===== src/rtl/em_pipe_latch.sv =====
// em_pipe_latch: execute-to-memory pipeline register.
//
// Holds one instruction between execute and memory under control of the hazard
// unit's per-latch command (load / hold / bubble). It also owns the data-memory
// handshake for the held instruction. The request is driven until the first dhit
// and then masked, so a held load or store is never re-issued. Load data is
// captured on that dhit. Saturating stall and bubble counters support
// performance debug.
//
// Ports:
//   CLK, nRST             clock (rising edge), asynchronous active-low reset
//   em_state              latch command: 00 enable, 01 stall, 10 nop, 11 = stall
//   ex_*                  instruction fields arriving from execute
//   dhit, dload           data memory completion and read data
//   mem_*                 registered instruction fields toward memory/writeback
//   dREN, dWEN            data memory read/write requests (registers only)
//   daddr, dstore         data memory address and store data
//   mem_dload             captured load data
//   mem_valid             latch holds a real instruction
//   mem_done              memory access of the held instruction has completed
//   stall_cnt, nop_cnt    saturating stall-cycle and bubble counters

module em_pipe_latch #(
    parameter int unsigned DW = 32,
    parameter int unsigned CW = 16
) (
    input  logic          CLK,
    input  logic          nRST,
    input  logic [1:0]    em_state,
    input  logic [31:0]   ex_instr,
    input  logic [DW-1:0] ex_npc,
    input  logic [DW-1:0] ex_alu_out,
    input  logic [DW-1:0] ex_store_data,
    input  logic [4:0]    ex_wsel,
    input  logic          ex_regwen,
    input  logic          ex_dREN,
    input  logic          ex_dWEN,
    input  logic          ex_halt,
    input  logic          dhit,
    input  logic [DW-1:0] dload,
    output logic [31:0]   mem_instr,
    output logic [DW-1:0] mem_npc,
    output logic [DW-1:0] mem_alu_out,
    output logic [DW-1:0] mem_store_data,
    output logic [4:0]    mem_wsel,
    output logic          mem_regwen,
    output logic          mem_halt,
    output logic          dREN,
    output logic          dWEN,
    output logic [DW-1:0] daddr,
    output logic [DW-1:0] dstore,
    output logic [DW-1:0] mem_dload,
    output logic          mem_valid,
    output logic          mem_done,
    output logic [CW-1:0] stall_cnt,
    output logic [CW-1:0] nop_cnt
);

    typedef enum logic [1:0] {
        PipeEnable = 2'b00,
        PipeStall  = 2'b01,
        PipeNop    = 2'b10,
        PipeRsvd   = 2'b11
    } em_cmd_e;

    em_cmd_e cmd;
    assign cmd = em_cmd_e'(em_state);

    // Instruction fields
    logic [31:0]   instr_q, instr_d;
    logic [DW-1:0] npc_q, npc_d;
    logic [DW-1:0] alu_out_q, alu_out_d;
    logic [DW-1:0] store_data_q, store_data_d;
    logic [4:0]    wsel_q, wsel_d;
    logic          regwen_q, regwen_d;
    logic          halt_q, halt_d;
    logic          dren_q, dren_d;
    logic          dwen_q, dwen_d;

    // Handshake and status
    logic          valid_q, valid_d;
    logic          done_q, done_d;
    logic [DW-1:0] dload_q, dload_d;

    // Performance counters
    logic [CW-1:0] stall_cnt_q, stall_cnt_d;
    logic [CW-1:0] nop_cnt_q, nop_cnt_d;

    logic outstanding;
    logic mem_hit;
    logic stall_sat;
    logic nop_sat;

    // A dhit only counts when the held instruction still has a live request.
    assign outstanding = (dren_q | dwen_q) & ~done_q;
    assign mem_hit     = dhit & outstanding;
    assign stall_sat   = &stall_cnt_q;
    assign nop_sat     = &nop_cnt_q;

    always_comb begin
        instr_d      = instr_q;
        npc_d        = npc_q;
        alu_out_d    = alu_out_q;
        store_data_d = store_data_q;
        wsel_d       = wsel_q;
        regwen_d     = regwen_q;
        halt_d       = halt_q;
        dren_d       = dren_q;
        dwen_d       = dwen_q;
        valid_d      = valid_q;
        done_d       = done_q;
        dload_d      = dload_q;
        stall_cnt_d  = stall_cnt_q;
        nop_cnt_d    = nop_cnt_q;

        unique case (cmd)
            PipeEnable: begin
                instr_d      = ex_instr;
                npc_d        = ex_npc;
                alu_out_d    = ex_alu_out;
                store_data_d = ex_store_data;
                wsel_d       = ex_wsel;
                regwen_d     = ex_regwen;
                halt_d       = ex_halt;
                dren_d       = ex_dREN;
                dwen_d       = ex_dWEN;
                valid_d      = 1'b1;
                done_d       = 1'b0;
                // The outgoing load may complete on the same edge it is replaced;
                // its data is still handed forward with the new instruction.
                dload_d      = (mem_hit & dren_q) ? dload : '0;
            end
            PipeNop: begin
                // Bubble wins over any concurrent dhit; a pending request drops.
                instr_d      = '0;
                npc_d        = '0;
                alu_out_d    = '0;
                store_data_d = '0;
                wsel_d       = '0;
                regwen_d     = 1'b0;
                halt_d       = 1'b0;
                dren_d       = 1'b0;
                dwen_d       = 1'b0;
                valid_d      = 1'b0;
                done_d       = 1'b0;
                dload_d      = '0;
                if (!nop_sat) begin
                    nop_cnt_d = nop_cnt_q + CW'(1);
                end
            end
            PipeStall, PipeRsvd: begin
                if (!stall_sat) begin
                    stall_cnt_d = stall_cnt_q + CW'(1);
                end
                if (mem_hit) begin
                    done_d = 1'b1;
                    if (dren_q) begin
                        dload_d = dload;
                    end
                end
            end
            default: ;
        endcase
    end

    always_ff @(posedge CLK or negedge nRST) begin
        if (!nRST) begin
            instr_q      <= '0;
            npc_q        <= '0;
            alu_out_q    <= '0;
            store_data_q <= '0;
            wsel_q       <= '0;
            regwen_q     <= 1'b0;
            halt_q       <= 1'b0;
            dren_q       <= 1'b0;
            dwen_q       <= 1'b0;
            valid_q      <= 1'b0;
            done_q       <= 1'b0;
            dload_q      <= '0;
            stall_cnt_q  <= '0;
            nop_cnt_q    <= '0;
        end else begin
            instr_q      <= instr_d;
            npc_q        <= npc_d;
            alu_out_q    <= alu_out_d;
            store_data_q <= store_data_d;
            wsel_q       <= wsel_d;
            regwen_q     <= regwen_d;
            halt_q       <= halt_d;
            dren_q       <= dren_d;
            dwen_q       <= dwen_d;
            valid_q      <= valid_d;
            done_q       <= done_d;
            dload_q      <= dload_d;
            stall_cnt_q  <= stall_cnt_d;
            nop_cnt_q    <= nop_cnt_d;
        end
    end

    // Outputs come straight from registers: no path from em_state or dhit.
    assign mem_instr      = instr_q;
    assign mem_npc        = npc_q;
    assign mem_alu_out    = alu_out_q;
    assign mem_store_data = store_data_q;
    assign mem_wsel       = wsel_q;
    assign mem_regwen     = regwen_q;
    assign mem_halt       = halt_q;
    assign dREN           = dren_q & ~done_q;
    assign dWEN           = dwen_q & ~done_q;
    assign daddr          = alu_out_q;
    assign dstore         = store_data_q;
    assign mem_dload      = dload_q;
    assign mem_valid      = valid_q;
    assign mem_done       = done_q;
    assign stall_cnt      = stall_cnt_q;
    assign nop_cnt        = nop_cnt_q;

endmodule


===== config.mk =====
export PLATFORM = ihp-sg13g2
export DESIGN_NAME = em_pipe_latch
export DESIGN_NICKNAME = d
export VERILOG_FILES = /design/src/rtl/em_pipe_latch.sv
export SDC_FILE = /design/constraint.sdc
export NUM_CORES = 1
export LEC_CHECK = 0
export BUFFER_PORTS_ARGS = -buffer_cell sg13g2_buf_2
export CAP_MARGIN = 10
export CORE_MARGIN = 30
export CORE_UTILIZATION = 33
export CTS_CLUSTER_DIAMETER = 200
export DETAILED_ROUTE_END_ITERATION = 16
export PLACE_DENSITY_LB_ADDON = 0.12
export SLEW_MARGIN = 0
export SYNTH_ARGS = -nofsm -noshare
export SYNTH_HDL_FRONTEND = slang
export SYNTH_SLANG_ARGS = --single-unit

===== constraint.sdc =====
create_clock -name CLK -period 1.2 [get_ports CLK]
set_input_delay 0.06 -clock CLK [delete_from_list [all_inputs] [get_ports CLK]]
set_output_delay 0.06 -clock CLK [all_outputs]
set_load 0.01 [all_outputs]

==> summary.txt <==
Timing
  • Relative slew slack: 90.6%
  • Final setup violating endpoints: 0
  • Fin crit share: about nine tenths
  • Max-fanout violation count: 0
  • Max Slew Vio Count: 0
  • Clock skew: 0.00665 ns
  • Final Hold Fails: 0
  • Worst-Margin Slew: approximately 0.24 ns
  • Final min period: 1.09 ns
  • Setup ws final: 0.112 ns
  • RSZ-0062 raised after global routing: false
  • Setup TNS: 0 ns
  • Fmax: 919 MHz
  • WHS: 0.0595 ns

Synthesis
  • Post-synth top cells: dfrbpq_1, inv_1, a22oi_1
  • Netlist cell types: 31
  • Top-count cell post-synth: dfrbpq_1
  • Yosys top cell by area: dfrbpq_1
  • Post-Syn Instances: around 780
  • Yosys reg bits: 203
  • Post-Syn Area: 14,900 µm²
  • Sequential fraction of the synthesis area: 66.9%
  • Ranking of synthesized cells by area: dfrbpq_1, a22oi_1, inv_1
  • Top FF cell, synth: dfrbpq_1
  • Synthesized net count: 952
  • Yosys warning total: 1
  • Yosys top cell area share: 66.9%
  • Synthesized area per cell: approximately 19 µm²

Floorplanning
  • Initial core utilization: 33.2%
  • DIE AREA: 74,100 µm²
  • Core Rows: 56
  • Core area: roughly 45,000 µm²
  • Die Y: 272 µm
  • Tap cells: 0
  • IO Pins: between 400 and 500
  • Die X: between 200 and 300 µm

Placement
  • Pre-CTS setup slack: 0.103 ns
  • Routability cong.: 0.614
  • Placed Cells incl. Taps: 1,224
  • Dpl hpwl: 38.6 mm
  • Number of port buffers: 440

Route
  • Antenna Nets Post-Route: 0
  • Via density: 5.39
  • Via Count: 7,714
  • DRT Pass-1 Iters: 4
  • Routed len/inst: around 34 µm
  • Final WL: around 49 mm
  • DRC Markers: 0
  • Drt first-iter violations: 357

Power and ir drop
  • Pwr/cell area: about 780 nW/µm²
  • Clock share of power: a little under a third
  • Combinational share of power: about an eighth
  • Tot Pwr: 18,200 µW
  • Sw Share: 18.3%
  • Reg power frac: 56.1%
  • LEAKAGE: 1.55 µW
  • P_int: approximately 15,000 µW
  • Max VDD drop: 18.0 mV
  • Switching Power: 3310 µW

Clock network
  • Worst skew pair latency: 0.30 ns
  • CTS tree: built
  • Clock Pin Slew Worst Setup and Hold Paths: 0.03 ns
  • Total CTS buffers: 31
  • Root buf cell: buf_8
  • # resized after CTS: 0
  • Buffers from clock root to sink, at most: 3
  • Htree depth: 2
  • Clock sink count: 203

Layout
  • Share of layout cells above drive strength 1: 36.2%
  • P&R area growth vs syn: 57.0%
  • Final net count: approximately 1,600
  • Antenna cells: 0
  • Number of non-filler instances in the completed layout: about 1,400

Setup path
  • Cell repeated most along the worst path: nand4_1
  • Worst-path maximum fanout: 8
  • Crit Path Class: register to register
  • Cell family with most CP delay: simple AND/OR/NAND/NOR gates
  • Critical-path top delay cell: nand4_1
  • Buffer and inverter count on the worst path: 0
  • Worst EP arrival: 1.27 ns
  • CP Data Required Time: 1.39 ns
  • Worst setup SP type: register
  • Slowest stage delay, CP: 0.23 ns
  • Crit-path cells: nand4_1, nor2_2, nand4_1, mux2_1
  • CP Capture Type: register

Global route
  • Initial antenna violation count: 0
  • Pin count of the biggest net entering global routing: 9
  • Vias in the first global route: 8,471
  • First-pass GRT wire length: 69.0 mm
  • GRT Overall Usage: 8.44%
  • Gr ovfl total: 0

Outcome
  • Outcome: finished, final reports clean

Worst hold path
  • HP Class: input pin to async pin

Run
  • Max Cap Violations: 0
final timing paths:
check                             start  slack [ns]           end  depth (start not counted)
min                                nRST        0.06      daddr[3]                          1
min in group CLK            em_state[1]        0.06    nop_cnt[0]                          4
max in group asynchronous          nRST        0.65   mem_npc[25]                          3
min reg2reg                  nop_cnt[9]        0.28    nop_cnt[9]                          1
max                        stall_cnt[1]        0.11  stall_cnt[9]                          4
max reg2reg                stall_cnt[1]        0.11  stall_cnt[9]                          4
worst register-to-register path, stage delays in order (launching register included):
cell	delay, ns
dfrbpq_1	0.22
nand4_1	0.23
nor2_2	0.20
nand4_1	0.16
mux2_1	0.16
area by class of cell:
type / instances / area (µm²)
fill: 2439 / 21500
sequential: 203 / 9940
timing repair buffer: 724 / 7850
multi-input combinational: 292 / 3140
clock buffer: 34 / 1430
inverter: 177 / 963
state kept, by name, indices dropped and copies added (netlist names):
| signal | count |
|---|---|
| daddr | 32 |
| dstore | 32 |
| mem_dload | 32 |
| mem_instr | 32 |
| mem_npc | 32 |
| nop_cnt | 16 |
| stall_cnt | 16 |
| mem_wsel | 5 |
| dren_q | 1 |
| dwen_q | 1 |
| mem_done | 1 |
| mem_halt | 1 |
| mem_regwen | 1 |
| mem_valid | 1 |
repair_timing:
action,4_1_cts,5_1_grt
endpoints found under the setup margin,0,1
hold buffers,170,0
setup buffers,0,2
endpoints found under the hold margin,170,0
metal layers:
metal	GRT usage, %	part of all wire (%)	vias to the layer above	wire [µm]
Metal5	0	0	-	0
Metal4	0.0527	1.5	0	739
Metal1	-	-	4018	-
Metal3	14.0	46	72	22700
Metal2	20.4	53	3624	25900
power groups by stage:
| stage | clock network [µW] | registers [µW] | logic [µW] |
|---|---|---|---|
| floorplan | 0 | 10300 | 571 |
| finish | 5740 | 10200 | 2220 |
| CTS | 5840 | 10200 | 2240 |
| global placement | 0 | 10300 | 1880 |
| global route | 6070 | 10200 | 2420 |
| detailed placement | 0 | 10300 | 1880 |
layout by cell type, fill, tap and decap left out, types with 5 or more instances in the layout:
cell / instances
nand3_1: 15
nor2_1: 19
mux2_1: 6
buf_1: 81
buf_2: 456
dlygate4sd3_1: 170
inv_1: 177
nand4_1: 9
buf_4: 6
dfrbpq_1: 203
a22oi_1: 169
a21oi_1: 9
xnor2_1: 7
a21oi_2: 5
buf_16: 29
buf_8: 16
and2_1: 12
stage by stage:
| stage | util [%] | area (µm²) |
|---|---|---|
| finish | 52.1 | 23300 |
| global route | 52.1 | 23300 |
| detailed placement | 42.6 | 19100 |
| CTS | 52.0 | 23300 |
| global placement | 42.6 | 19100 |
| floorplan | - | 14900 |
cells by family (layout without fill, tap and decap cells):
group / after synthesis / after routing / share of synthesized area [%]
and+or+nand+nor: 87 / 87 / 5.52
buffers and inverters: 283 / 935 / 12.0
muxes: 7 / 7 / 0.867
xor gates and xnor gates: 10 / 10 / 0.977
DFF: 203 / 203 / 66.9
AOI/OAI and AO/OA: 188 / 188 / 13.7
Power figures use the tool's default switching activity.
